===== src/rtl/ext_bus_controller_if.sv =====
// Core strobe bus and asynchronous SRAM pins of ext_bus_controller, grouped as one port.
interface ext_bus_controller_if #(
  parameter int unsigned ADDR_W = 16,
  parameter int unsigned DATA_W = 16
);
  logic [ADDR_W-1:0] ADDR_BUF;
  logic [DATA_W-1:0] DOUT_BUF;
  logic              RDN_BUF;
  logic              WRN0_BUF;
  logic              WRN1_BUF;
  logic              ABUS_OEN;
  logic [DATA_W-1:0] DIN;
  logic              BUSY;
  logic              ERR;
  logic [ADDR_W-1:0] MEM_ADDR;
  logic [DATA_W-1:0] MEM_DQ_OUT;
  logic [DATA_W-1:0] MEM_DQ_IN;
  logic              MEM_DQ_OE;
  logic              MEM_CEN;
  logic              MEM_OEN;
  logic              MEM_WEN;
  logic              MEM_BLEN;
  logic              MEM_BHEN;

  modport slave (
    input  ADDR_BUF, DOUT_BUF, RDN_BUF, WRN0_BUF, WRN1_BUF, ABUS_OEN, MEM_DQ_IN,
    output DIN, BUSY, ERR, MEM_ADDR, MEM_DQ_OUT, MEM_DQ_OE,
           MEM_CEN, MEM_OEN, MEM_WEN, MEM_BLEN, MEM_BHEN
  );

  modport master (
    output ADDR_BUF, DOUT_BUF, RDN_BUF, WRN0_BUF, WRN1_BUF, ABUS_OEN, MEM_DQ_IN,
    input  DIN, BUSY, ERR, MEM_ADDR, MEM_DQ_OUT, MEM_DQ_OE,
           MEM_CEN, MEM_OEN, MEM_WEN, MEM_BLEN, MEM_BHEN
  );
endinterface


===== src/rtl/ext_bus_controller.sv =====
// Turns core bus strobes into a timed async SRAM cycle (setup, WAIT_STATES strobe, recover).
// Each state decides the pin values for the following cycle, so BUSY spans WAIT_STATES+3 cycles.
module ext_bus_controller #(
  parameter int unsigned WAIT_STATES = 2,
  parameter int unsigned ADDR_W      = 16,
  parameter int unsigned DATA_W      = 16
) (
  input  logic                 CLK,
  input  logic                 RESET,
  ext_bus_controller_if.slave  bus
);
  localparam int unsigned CNT_W = 4;

  typedef enum logic [1:0] {IDLE, SETUP, STROBE, RECOVER} state_e;

  state_e            state_q, state_d;
  logic              rdn_prev_q, rdn_prev_d;
  logic              wrn0_prev_q, wrn0_prev_d;
  logic              wrn1_prev_q, wrn1_prev_d;
  logic              rd_fall_c, wr_fall_c, req_c, accept_c;
  logic              is_wr_q, is_wr_d;
  logic              lane_lo_q, lane_lo_d;
  logic              lane_hi_q, lane_hi_d;
  logic [CNT_W-1:0]  cnt_q, cnt_d;
  logic [ADDR_W-1:0] mem_addr_q, mem_addr_d;
  logic [DATA_W-1:0] mem_dq_out_q, mem_dq_out_d;
  logic [DATA_W-1:0] din_q, din_d;
  logic              busy_q, busy_d;
  logic              err_q, err_d;
  logic              dq_oe_q, dq_oe_d;
  logic              cen_q, cen_d;
  logic              oen_q, oen_d;
  logic              wen_q, wen_d;
  logic              blen_q, blen_d;
  logic              bhen_q, bhen_d;

  // Falling-edge detect against last cycle's sample; ABUS_OEN high masks requests.
  always_comb begin
    rd_fall_c = rdn_prev_q & ~bus.RDN_BUF;
    wr_fall_c = (wrn0_prev_q & ~bus.WRN0_BUF) | (wrn1_prev_q & ~bus.WRN1_BUF);
    req_c     = (rd_fall_c | wr_fall_c) & ~bus.ABUS_OEN;
    accept_c  = req_c & ~busy_q;
  end

  always_comb begin
    state_d      = state_q;
    rdn_prev_d   = bus.RDN_BUF;
    wrn0_prev_d  = bus.WRN0_BUF;
    wrn1_prev_d  = bus.WRN1_BUF;
    is_wr_d      = is_wr_q;
    lane_lo_d    = lane_lo_q;
    lane_hi_d    = lane_hi_q;
    cnt_d        = cnt_q;
    mem_addr_d   = mem_addr_q;
    mem_dq_out_d = mem_dq_out_q;
    din_d        = din_q;
    busy_d       = busy_q;
    dq_oe_d      = dq_oe_q;
    cen_d        = cen_q;
    oen_d        = oen_q;
    wen_d        = wen_q;
    blen_d       = blen_q;
    bhen_d       = bhen_q;
    // A request while busy, or read and write falling together, is a protocol error.
    err_d        = req_c & (busy_q | (rd_fall_c & wr_fall_c));

    unique case (state_q)
      IDLE: begin
        if (busy_q) begin
          busy_d = 1'b0;
        end else if (accept_c) begin
          mem_addr_d   = bus.ADDR_BUF;
          mem_dq_out_d = bus.DOUT_BUF;
          is_wr_d      = wr_fall_c;
          lane_lo_d    = ~wr_fall_c | ~bus.WRN0_BUF;
          lane_hi_d    = ~wr_fall_c | ~bus.WRN1_BUF;
          busy_d       = 1'b1;
          state_d      = SETUP;
        end
      end
      SETUP: begin
        cen_d   = 1'b0;
        blen_d  = ~lane_lo_q;
        bhen_d  = ~lane_hi_q;
        dq_oe_d = is_wr_q;
        cnt_d   = CNT_W'(WAIT_STATES - 1);
        state_d = STROBE;
      end
      STROBE: begin
        oen_d = is_wr_q;
        wen_d = ~is_wr_q;
        if (cnt_q == '0) begin
          state_d = RECOVER;
        end else begin
          cnt_d = cnt_q - CNT_W'(1);
        end
      end
      RECOVER: begin
        // Read data is sampled on the edge that releases MEM_OEN.
        if (!is_wr_q) begin
          din_d = bus.MEM_DQ_IN;
        end
        oen_d   = 1'b1;
        wen_d   = 1'b1;
        cen_d   = 1'b1;
        blen_d  = 1'b1;
        bhen_d  = 1'b1;
        dq_oe_d = 1'b0;
        state_d = IDLE;
      end
      default: state_d = IDLE;
    endcase
  end

  always_ff @(posedge CLK or posedge RESET) begin
    if (RESET) begin
      state_q      <= IDLE;
      rdn_prev_q   <= 1'b1;
      wrn0_prev_q  <= 1'b1;
      wrn1_prev_q  <= 1'b1;
      is_wr_q      <= 1'b0;
      lane_lo_q    <= 1'b0;
      lane_hi_q    <= 1'b0;
      cnt_q        <= '0;
      mem_addr_q   <= '0;
      mem_dq_out_q <= '0;
      din_q        <= '0;
      busy_q       <= 1'b0;
      err_q        <= 1'b0;
      dq_oe_q      <= 1'b0;
      cen_q        <= 1'b1;
      oen_q        <= 1'b1;
      wen_q        <= 1'b1;
      blen_q       <= 1'b1;
      bhen_q       <= 1'b1;
    end else begin
      state_q      <= state_d;
      rdn_prev_q   <= rdn_prev_d;
      wrn0_prev_q  <= wrn0_prev_d;
      wrn1_prev_q  <= wrn1_prev_d;
      is_wr_q      <= is_wr_d;
      lane_lo_q    <= lane_lo_d;
      lane_hi_q    <= lane_hi_d;
      cnt_q        <= cnt_d;
      mem_addr_q   <= mem_addr_d;
      mem_dq_out_q <= mem_dq_out_d;
      din_q        <= din_d;
      busy_q       <= busy_d;
      err_q        <= err_d;
      dq_oe_q      <= dq_oe_d;
      cen_q        <= cen_d;
      oen_q        <= oen_d;
      wen_q        <= wen_d;
      blen_q       <= blen_d;
      bhen_q       <= bhen_d;
    end
  end

  assign bus.DIN        = din_q;
  assign bus.BUSY       = busy_q;
  assign bus.ERR        = err_q;
  assign bus.MEM_ADDR   = mem_addr_q;
  assign bus.MEM_DQ_OUT = mem_dq_out_q;
  assign bus.MEM_DQ_OE  = dq_oe_q;
  assign bus.MEM_CEN    = cen_q;
  assign bus.MEM_OEN    = oen_q;
  assign bus.MEM_WEN    = wen_q;
  assign bus.MEM_BLEN   = blen_q;
  assign bus.MEM_BHEN   = bhen_q;

endmodule


===== src/flat_wrapper.sv =====
// flat-port wrapper written by rule: the top's interface ports become plain ports
module ext_bus_controller_flat 
#(
  parameter int unsigned WAIT_STATES = 2,
  parameter int unsigned ADDR_W      = 16,
  parameter int unsigned DATA_W      = 16
)
  (CLK, RESET, bus_ADDR_BUF, bus_DOUT_BUF, bus_RDN_BUF, bus_WRN0_BUF, bus_WRN1_BUF, bus_ABUS_OEN, bus_MEM_DQ_IN, bus_DIN, bus_BUSY, bus_ERR, bus_MEM_ADDR, bus_MEM_DQ_OUT, bus_MEM_DQ_OE, bus_MEM_CEN, bus_MEM_OEN, bus_MEM_WEN, bus_MEM_BLEN, bus_MEM_BHEN);
  ext_bus_controller_if #(.ADDR_W(ADDR_W), .DATA_W(DATA_W)) bus_i ();
  input  logic CLK;
  input  logic RESET;
  input wire logic [$bits(bus_i.ADDR_BUF)-1:0] bus_ADDR_BUF;
  input wire logic [$bits(bus_i.DOUT_BUF)-1:0] bus_DOUT_BUF;
  input wire logic [$bits(bus_i.RDN_BUF)-1:0] bus_RDN_BUF;
  input wire logic [$bits(bus_i.WRN0_BUF)-1:0] bus_WRN0_BUF;
  input wire logic [$bits(bus_i.WRN1_BUF)-1:0] bus_WRN1_BUF;
  input wire logic [$bits(bus_i.ABUS_OEN)-1:0] bus_ABUS_OEN;
  input wire logic [$bits(bus_i.MEM_DQ_IN)-1:0] bus_MEM_DQ_IN;
  output wire logic [$bits(bus_i.DIN)-1:0] bus_DIN;
  output wire logic [$bits(bus_i.BUSY)-1:0] bus_BUSY;
  output wire logic [$bits(bus_i.ERR)-1:0] bus_ERR;
  output wire logic [$bits(bus_i.MEM_ADDR)-1:0] bus_MEM_ADDR;
  output wire logic [$bits(bus_i.MEM_DQ_OUT)-1:0] bus_MEM_DQ_OUT;
  output wire logic [$bits(bus_i.MEM_DQ_OE)-1:0] bus_MEM_DQ_OE;
  output wire logic [$bits(bus_i.MEM_CEN)-1:0] bus_MEM_CEN;
  output wire logic [$bits(bus_i.MEM_OEN)-1:0] bus_MEM_OEN;
  output wire logic [$bits(bus_i.MEM_WEN)-1:0] bus_MEM_WEN;
  output wire logic [$bits(bus_i.MEM_BLEN)-1:0] bus_MEM_BLEN;
  output wire logic [$bits(bus_i.MEM_BHEN)-1:0] bus_MEM_BHEN;
  assign bus_i.ADDR_BUF = bus_ADDR_BUF;
  assign bus_i.DOUT_BUF = bus_DOUT_BUF;
  assign bus_i.RDN_BUF = bus_RDN_BUF;
  assign bus_i.WRN0_BUF = bus_WRN0_BUF;
  assign bus_i.WRN1_BUF = bus_WRN1_BUF;
  assign bus_i.ABUS_OEN = bus_ABUS_OEN;
  assign bus_i.MEM_DQ_IN = bus_MEM_DQ_IN;
  assign bus_DIN = bus_i.DIN;
  assign bus_BUSY = bus_i.BUSY;
  assign bus_ERR = bus_i.ERR;
  assign bus_MEM_ADDR = bus_i.MEM_ADDR;
  assign bus_MEM_DQ_OUT = bus_i.MEM_DQ_OUT;
  assign bus_MEM_DQ_OE = bus_i.MEM_DQ_OE;
  assign bus_MEM_CEN = bus_i.MEM_CEN;
  assign bus_MEM_OEN = bus_i.MEM_OEN;
  assign bus_MEM_WEN = bus_i.MEM_WEN;
  assign bus_MEM_BLEN = bus_i.MEM_BLEN;
  assign bus_MEM_BHEN = bus_i.MEM_BHEN;
  ext_bus_controller #(.WAIT_STATES(WAIT_STATES), .ADDR_W(ADDR_W), .DATA_W(DATA_W)) u_core (.CLK(CLK), .RESET(RESET), .bus(bus_i));
endmodule

===== config.mk =====
export PLATFORM = ihp-sg13g2
export DESIGN_NAME = ext_bus_controller_flat
export DESIGN_NICKNAME = d
export VERILOG_FILES = /design/src/rtl/ext_bus_controller_if.sv /design/src/rtl/ext_bus_controller.sv /design/src/flat_wrapper.sv
export SDC_FILE = /design/constraint.sdc
export NUM_CORES = 1
export LEC_CHECK = 0
export BUFFER_PORTS_ARGS = -buffer_cell sg13g2_buf_4
export CELL_PAD_IN_SITES_DETAIL_PLACEMENT = 0
export CELL_PAD_IN_SITES_GLOBAL_PLACEMENT = 1
export CORE_MARGIN = 18
export CORE_UTILIZATION = 40
export DETAILED_ROUTE_END_ITERATION = 10
export PLACE_DENSITY = 0.81
export SLEW_MARGIN = 20
export SYNTH_ARGS = -nofsm -noshare
export SYNTH_HDL_FRONTEND = slang
export SYNTH_SLANG_ARGS = --single-unit
export TNS_END_PERCENT = 50

===== constraint.sdc =====
create_clock -name CLK -period 3.5 [get_ports CLK]
set_input_delay 0.35 -clock CLK [delete_from_list [all_inputs] [get_ports CLK]]
set_output_delay 0.35 -clock CLK [all_outputs]
set_load 0.02 [all_outputs]

==> results of run 1 <==
[flip-flops by register name, indices dropped and copies added (netlist names)]
| register | flops |
|---|---|
| u_core.bus.BUSY | 1 |
| u_core.bus.DIN | 16 |
| u_core.bus.ERR | 1 |
| u_core.bus.MEM_ADDR | 16 |
| u_core.bus.MEM_BHEN | 1 |
| u_core.bus.MEM_BLEN | 1 |
| u_core.bus.MEM_CEN | 1 |
| u_core.bus.MEM_DQ_OE | 1 |
| u_core.bus.MEM_DQ_OUT | 16 |
| u_core.bus.MEM_OEN | 1 |
| u_core.bus.MEM_WEN | 1 |
| u_core.cnt_q | 4 |
| u_core.is_wr_q | 1 |
| u_core.lane_hi_q | 1 |
| u_core.lane_lo_q | 1 |
| u_core.rdn_prev_q | 1 |
| u_core.state_q | 2 |
| u_core.wrn0_prev_q | 1 |
| u_core.wrn1_prev_q | 1 |
[through the flow]
stage	instance area, um^2	cells	power, mW	hold WS (ps)
after floorplan	5010	193	2.13	274
after global placement	6510	313	2.58	295
after detailed placement	6510	313	2.59	299
after CTS	6960	342	3.17	140
after global routing	6960	342	3.27	124
final	6960	342	3.13	152
[layer usage]
metal	wire, um	track usage, %
Metal2	5320	15.2
Metal3	4170	9.63
Metal4	23	0
Metal5	0	0
[final cells by class]
class                   instances  area (um^2)  area share [%]
clock buffers                  17          392            5.63
clock inverters                12         65.3           0.938
inverters                      18         99.8            1.43
multi-input cells             100         1360            19.6
flip-flops and latches         68         3330            47.8
repair buffers                127         1710            24.6
[cells by family (layout without fill, tap and decap cells)]
family | count (synthesis) | count (layout) | share of synthesized area (%)
compound gates | 17 | 17 | 3.37
flops | 68 | 68 | 66.5
simple gates | 35 | 35 | 6.45
mux | 48 | 48 | 17.4
buf+inv | 25 | 174 | 6.27
[path summary, 6_finish.rpt]
kind                                    from                      to
min in group asynchronous              RESET        u_core.lane_hi_q
max                        u_core.state_q[1]  u_core.bus.MEM_ADDR[0]
min                              bus_RDN_BUF       u_core.rdn_prev_q
min reg2reg                 u_core.lane_lo_q        u_core.lane_lo_q
max in group asynchronous              RESET       u_core.bus.DIN[6]
max reg2reg                u_core.state_q[1]  u_core.bus.MEM_ADDR[0]
[power breakdown]
| part | switching (mW) | total [mW] | internal (mW) |
|---|---|---|---|
| Clock | 0.214 | 0.567 | 0.354 |
| Combinational | 0.405 | 0.920 | 0.515 |
| Sequential | 0.122 | 1.64 | 1.52 |
| Total | 0.741 | 3.13 | 2.38 |
[layout by cell type (no fill, tap or decap)]
cell type,count
a21oi_1,5
nor4_2,1
nand2b_1,2
nor3_1,1
buf_1,18
nand2_1,6
nor3_2,1
o21ai_1,5
buf_8,16
mux2_1,48
inv_2,1
nor2b_1,2
inv_1,29
nand3_1,8
a22oi_1,6
and2_1,4
dfrbpq_1,68
a21o_1,1
buf_4,110
or2_1,2
or3_1,2
nor2_1,6
==> out/metrics.yaml, run 1 <==
status: "complete, but fails checks"
violations: "fanout limit"
worst_slack_ps: 1940
cpLargestDelayFamily: "simple AND/OR/NAND/NOR gates"
yosysUniqueCellTypes: 22
cellLeakagePower_nw: 389
crit_type: "flop to flop"
grt_pass1_wl_um: 14300
nWellTaps: 0
wirelength_um: 9510
die_x_um: 148
ant_nets: 0
root_buffer: "buf_4"
grt_usage_pct: 6.04
worst_path_max_delay_cell: "nor4_2"
power.density_nw_per_um2: 449
yosysMostFrequentCell: "dfrbpq_1"
max-slew-margin-rel_pct: 88.7
fin_tns_setup_ps: 0
max_clock_freq_ghz: 0.641
numCtsBuffers: 17
whs_path_depth: 2
fin_util_pct: 57.0
cts_buffer_depth: 2
setup_viol: 0
wl_per_cell_um: 27.8
clkSinkCount: 68
dp_hpwl_um: 7680
postCtsSetupRepairBufs: 0
syn-cell-area_um2: 5010
yosysTopAreaCellShare_pct: 66.5
antenna_cells: 0
slew_violations: 0
max_stage_delay_ps: 260
cp-end-kind: "flop"
drc: 0
yosysTopAreaCell: "dfrbpq_1"
netlist_instances: 193
period_share_pct: 44.5
core_area_um2: 12200
antenna_found_initial: 0
report.final.hold_viol_count: 0
synthTopCellsByCount: "dfrbpq_1 (68), mux2_1 (48), inv_1 (17), nand3_1 (8)"
path_cells: "nor4_2, and2_1, buf_1, buf_1, mux2_1"
crit_path_start_kind: "flop"
synth.net_count: 247
fin_worst_skew_ps: 2.38
r2r_cells: 5
initial_utilization_pct: 41.0
clkTransAtPathRegs_ps: 30
holdBufCountCts: 0
grt_max_degree: 17
layout-drive-gt1-share_pct: 37.7
ios: 110
routabilityCongestion: 0.490
fin_crit_ps: 1560
r2r_setup_slack_ps: 1940
critPathBufInv: 2
firstDrtPassIters: 4
fp.dieH_um: 148
path_depth: 5
hold_path_class: "input pin to flop"
post_cts_resized: 0
peakVddDrop_mv: 3.75
port_buffers: 109
critical_path.most_common_cell: "buf_1"
dieArea_um2: 21900
dp_worst_setup_slack_ps: 1760
cp.arrival_ps: 1770
synth-seq-cells: 68
cts_tree: "done"
grt_pass1_vias: 2059
synth_seq_area_share_pct: 66.5
crit_fanout: 8
drv_fanout: 1
synth.area.top_cells: "dfrbpq_1 (67%), mux2_1 (17%), buf_16 (2.7%), inv_1 (1.8%), nand3_1 (1.4%)"
tightest_slew_ps: 282
overflow: 0
areaGrowthSynthToFinish_pct: 39.1
worstPathRequired_ps: 3710
cap_violations: 0
rsz0062_at_grt: "no"
vias: 1837
final_nets: 386
fill_cells: 623
ys.flop_type: "dfrbpq_1"
yosysWarnings: 1
htreeDepth: 4
vias_per_cell: 5.37
syn_avg_cell_area_um2: 25.9
row_count: 29
clk_latency_ps: 320
drt_iter0_drc: 96
(Power assumes the default switching activity.)
==> run 2: changes to the inputs <==
- clock period: 3.5 -> 1.5 ns (I/O delays scaled with it)
==> out/metrics.yaml, run 2 (synthesis gave the netlist of run 1 again) <==
max-slew-margin-rel_pct: 86.9  # -1.9 points
grt_pass1_vias: 2096  # +1.8%
antenna_cells: 0  # unchanged
fin_worst_skew_ps: 2.00  # -0.380 ps
fin_crit_ps: 1280
clkSinkCount: 68  # unchanged
clockPowerShare_pct: 18.0  # -0.2 points
grt_usage_pct: 6.49  # +0.46 points
fp.dieH_um: 148  # unchanged
switchingPower_mw: 1.78  # +140%
htreeDepth: 4  # unchanged
status: "complete, but fails checks"
row_count: 29  # unchanged
critical_path.most_common_cell: "buf_4"
fin_tns_setup_ps: 0  # unchanged
postCtsSetupRepairBufs: 0  # unchanged
path_cells: "dlygate4sd3_1, buf_4, nor2_1, or3_1, and2_1, buf_4, mux2_1"
vias: 1963  # +6.9%
crit_type: "input pin to flop"
nWellTaps: 0  # unchanged
layout_commonest_cell: "buf_4"
cap_violations: 0  # unchanged
layout_common_cells: "buf_4 (111), dfrbpq_1 (68), mux2_1 (48), dlygate4sd3_1 (41), inv_1 (28)"
crit_fanout: 8  # unchanged
post_dp_cell_area_um2: 6580  # +1.1%
fill_cells: 569  # -8.7%
dp_hpwl_um: 7860  # +2.5%
max_clock_freq_ghz: 0.778
root_buffer: "buf_4"
crit_path_start_kind: "input pin"
clk_latency_ps: 330  # about the same
hold_path_class: "input pin to flop"
report.final.hold_viol_count: 0  # unchanged
numCtsBuffers: 17  # unchanged
cts_buffer_depth: 2  # unchanged
tightest_slew_ps: 330  # +47.4 ps
combPwrFrac_pct: 30.3  # +0.9 points
layout-drive-gt1-share_pct: 35.1  # -2.7 points
dieArea_um2: 21900  # unchanged
clkTransAtPathRegs_ps: 30  # about the same
power_frac_seq_pct: 51.7  # -0.7 points
routabilityCongestion: 0.542  # +11%
r2r_setup_slack_ps: 350  # -1590 ps
cellLeakagePower_nw: 361  # -7.0%
drt_iter0_drc: 100  # +4.2%
drc: 0  # unchanged
worstPathRequired_ps: 1710  # -2000 ps
dpl.cell_count: 318  # +1.6%
antenna_found_initial: 0  # unchanged
power.density_nw_per_um2: 964  # +110%
cp.arrival_ps: 1490  # -280 ps
areaGrowthSynthToFinish_pct: 53.8
vias_per_cell: 5.06  # -5.8%
period_share_pct: 85.7
die_x_um: 148  # unchanged
swShare_pct: 24.0  # +0.30 points
final_cells: 388  # +13%
max_stage_delay_ps: 380  # +120 ps
grt_pass1_wl_um: 15100  # +5.4%
firstDrtPassIters: 4  # unchanged
drv_fanout: 1  # unchanged
ios: 110  # unchanged
stdcell_area_um2: 7700  # +11%
port_buffers: 109  # unchanged
slew_violations: 0  # unchanged
cts_tree: "done"
peakVddDrop_mv: 10.8  # +190%
violations: "fanout limit"
grt_max_degree: 17  # unchanged
core_area_um2: 12200  # unchanged
wl_per_cell_um: 27.2  # -2.0%
cp-end-kind: "flop"
rsz0062_at_grt: "no"
initial_utilization_pct: 41.0  # unchanged
ant_nets: 0  # unchanged
overflow: 0  # unchanged
wirelength_um: 10600  # +11%
worst_path_max_delay_cell: "dlygate4sd3_1"
setup_viol: 0  # unchanged
final_nets: 432  # +12%
internal_power_mw: 5.65  # +140%
-- run 2: changes by cell type in the layout (fill, tap and decap cells not counted) --
cell	delta
dlygate4sd3_1	+41
buf_1	-1
inv_1	-1
buf_4	+1
buf_2	+4
buf_8	+1
inv_2	+1
-- run 2: repair_timing --
item / 4_1_cts / 5_1_grt
resized for setup: 0 / 0
endpoints found under the hold margin: 13 / 28
hold buffers: 13 / 28
-- run 2: layout make-up --
class                   count  area [um^2]  area share, %
multi-input cells         100         1360           17.7
repair buffers            173         2450           31.8
flip-flops and latches     68         3330           43.3
inverters                  18          102           1.32
clock inverters            12         65.3          0.848
clock buffers              17          392           5.09
-- run 2: worst max-delay path: cells and delay by family --
kind | cells | cell delay, ps
buffers and inverters | 3 | 670
multiplexers | 1 | 180
AND/OR/NAND/NOR | 3 | 500
-- run 2: per-stage QoR --
stage / utilization, % / hold WS [ps] / total power [mW] / setup WS (ps)
CTS: 59.3 / 0.0593 / 7.45 / 248
detailed placement: 53.9 / 281 / 6.08 / 282
global placement: 53.9 / 278 / 6.03 / 331
global route: 63.1 / 0.269 / 7.77 / 163
floorplan: - / 201 / 4.97 / 440
finish: 63.1 / 17.5 / 7.43 / 215
-- run 2: worst paths after layout --
check	from	end	cells past startpoint
setup / recovery	bus_WRN0_BUF	u_core.bus.MEM_ADDR[1]	7
hold / removal	bus_ADDR_BUF[7]	u_core.bus.MEM_ADDR[7]	2
setup reg to reg	u_core.wrn0_prev_q	u_core.bus.MEM_ADDR[1]	5
hold reg to reg	u_core.bus.MEM_CEN	u_core.bus.MEM_CEN	2
max in group asynchronous	RESET	u_core.bus.MEM_ADDR[6]	4
min in group asynchronous	RESET	u_core.bus.BUSY	2
-- run 2: power by group through the flow --
stage | Clock [mW] | Combinational [mW] | Sequential, mW
floorplan | 0 | 0.824 | 4.15
global route | 1.44 | 2.42 | 3.91
detailed placement | 0 | 2.22 | 3.86
CTS | 1.36 | 2.25 | 3.84
global placement | 0 | 2.18 | 3.85
finish | 1.34 | 2.25 | 3.84
-- run 2: layer usage --
layer   part of all wire [%]  track usage (%)  routed length, um  vias to the layer above
Metal3                    43             10.3               4570                        0
Metal5                     0                0                  0                        -
Metal2                    57             16.4               6000                      859
Metal1                     -                -                  -                     1104
Metal4                     0                0                  0                        0
==> run 3: changes to the inputs <==
--- a/config.mk
+++ b/config.mk
@@ -11,6 +11,8 @@
 export CORE_MARGIN = 18
 export CORE_UTILIZATION = 40
+export CTS_CLUSTER_SIZE = 7
 export DETAILED_ROUTE_END_ITERATION = 10
 export PLACE_DENSITY = 0.81
+export SETUP_SLACK_MARGIN = 0.5
 export SLEW_MARGIN = 20
 export SYNTH_ARGS = -nofsm -noshare
==> constraint.sdc (replaced) <==
create_clock -name CLK -period 1.5 [get_ports CLK]
set_input_delay 0.3 -clock CLK [delete_from_list [all_inputs] [get_ports CLK]]
set_output_delay 0.3 -clock CLK [all_outputs]
set_load 0.02 [all_outputs]
==> out/metrics.yaml, run 3 (synthesis gave the netlist of run 1 again) <==
layout_common_cells: "buf_4 (113), dfrbpq_1 (66), mux2_1 (48), inv_1 (28)"
clockPowerShare_pct: 17.9  # about the same
die_x_um: 148  # unchanged
max-slew-margin-rel_pct: 90.8  # +4.0 points
antenna_cells: 0  # unchanged
peakVddDrop_mv: 7.33  # -32%
overflow: 0  # unchanged
swShare_pct: 23.8  # -0.23 points
hold_path_class: "input pin to flop"
initial_utilization_pct: 41.0  # unchanged
max_stage_delay_ps: 200  # -180 ps
cts_buffer_depth: 2  # unchanged
ant_nets: 0  # unchanged
internal_power_mw: 5.63  # -0.32%
drv_fanout: 1  # unchanged
slew_violations: 0  # unchanged
crit_fanout: 5  # -3
dp_hpwl_um: 7780  # -1.0%
holdBufCountCts: 0  # -13
fin_worst_skew_ps: 3.43  # +1.43 ps
fill_cells: 622  # +9.3%
setup_viol: 0  # unchanged
worst_slack_ps: 528  # +313 ps
vias_per_cell: 5.20  # +2.7%
final_nets: 399  # -7.6%
port_buffers: 109  # unchanged
clk_latency_ps: 330  # about the same
max_clock_freq_ghz: 1.03  # +32%
final_cells: 355  # -8.5%
vias: 1845  # -6.0%
switchingPower_mw: 1.75  # -1.6%
ios: 110  # unchanged
violations: "fanout limit"
power.density_nw_per_um2: 1030  # +6.9%
cp-end-kind: "flop"
drt_iter0_drc: 59  # -41%
dp_worst_setup_slack_ps: 168  # -114 ps
clkSinkCount: 68  # unchanged
wirelength_um: 9710  # -8.1%
layout-drive-gt1-share_pct: 41.7  # +6.6 points
combPwrFrac_pct: 30.1  # -0.2 points
period_share_pct: 64.8  # -21 points
core_area_um2: 12200  # unchanged
antenna_found_initial: 0  # unchanged
worstPathRequired_ps: 1710  # about the same
crit_path_start_kind: "flop"
drc: 0  # unchanged
cp.arrival_ps: 1180  # -310 ps
clkTransAtPathRegs_ps: 30  # about the same
htreeDepth: 4  # unchanged
cts_tree: "done"
cpLargestDelayFamily: "simple AND/OR/NAND/NOR gates"
rsz0062_at_grt: "yes"
nWellTaps: 0  # unchanged
areaGrowthSynthToFinish_pct: 43.0
numCtsBuffers: 17  # unchanged
status: "complete, but fails checks"
fp.dieH_um: 148  # unchanged
critPathBufInv: 2  # -1
report.final.hold_viol_count: 0  # unchanged
worst_path_max_delay_cell: "dfrbpq_2"
cellLeakagePower_nw: 379  # +5.0%
dpl.cell_count: 319  # +0.31%
path_cells: "nor4_2, and2_2, buf_8, buf_4, mux2_1"
grt_usage_pct: 6.24  # -0.26 points
cap_violations: 0  # unchanged
routabilityCongestion: 0.492  # -9.3%
row_count: 29  # unchanged
grt_pass1_vias: 2028  # -3.2%
firstDrtPassIters: 4  # unchanged
wl_per_cell_um: 27.4  # +0.46%
crit_type: "flop to flop"
grt_pass1_wl_um: 14600  # -3.5%
fin_crit_ps: 972  # -313 ps
layout_commonest_cell: "buf_4"
tightest_slew_ps: 230  # -99.4 ps
power_frac_seq_pct: 51.9  # +0.2 points
grt_max_degree: 17  # unchanged
fin_tns_setup_ps: 0  # unchanged
dieArea_um2: 21900  # unchanged
root_buffer: "buf_4"
[run 3: what timing repair did]
action	4_1_cts	5_1_grt
setup buffers	4	3
gates cloned	0	0
gates resized for setup	7	11
pin swaps	3	3
endpoints found under the setup margin	43	48
[run 3: through the flow]
stage                     instance area [um^2]  util (%)  hold slack (ps)  power (mW)
after global routing                      7160      58.7             73.1        7.73
after floorplan                           5010         -              274        4.97
after detailed placement                  6570      53.8              292        6.06
final                                     7160      58.7              102        7.38
after global placement                    6570      53.8              292        6.02
after CTS                                 7080      58.0             89.6        7.43
[run 3: path summary, 6_finish.rpt]
path | startpoint | end | slack (ps) | cells past startpoint
setup / recovery | u_core.state_q[1] | u_core.bus.MEM_DQ_OUT[2] | 530 | 5
hold / removal | bus_WRN0_BUF | u_core.wrn0_prev_q | 100 | 2
setup reg to reg | u_core.state_q[1] | u_core.bus.MEM_DQ_OUT[2] | 530 | 5
hold reg to reg | u_core.lane_hi_q | u_core.lane_hi_q | 300 | 2
max in group asynchronous | RESET | u_core.bus.MEM_ADDR[12] | 880 | 4
min in group asynchronous | RESET | u_core.lane_hi_q | 190 | 2
[run 3: per-layer routing]
layer / global-route usage, % / vias to the layer above / part of all wire [%] / wire, um
Metal1: - / 1030 / - / -
Metal2: 15.5 / 808 / 55 / 5340
Metal3: 10.1 / 7 / 45 / 4360
Metal4: 0 / 0 / 0.12 / 12
Metal5: 0 / - / 0 / 0
[run 3: final cells by class]
type                       instances  area [um^2]  area share [%]
clock inverter                    12         65.3           0.912
sequential                        68         3330            46.6
clock buffer                      17          392            5.47
timing repair buffer             140         1890            26.4
inverter                          18          105            1.47
multi-input combinational        100         1380            19.2
[run 3: power by group through the flow]
stage	Combinational (mW)	Clock (mW)	Sequential [mW]
floorplan	0.824	0	4.14
global placement	2.16	0	3.86
detailed placement	2.20	0	3.86
CTS	2.23	1.35	3.85
global route	2.38	1.44	3.91
finish	2.22	1.32	3.84
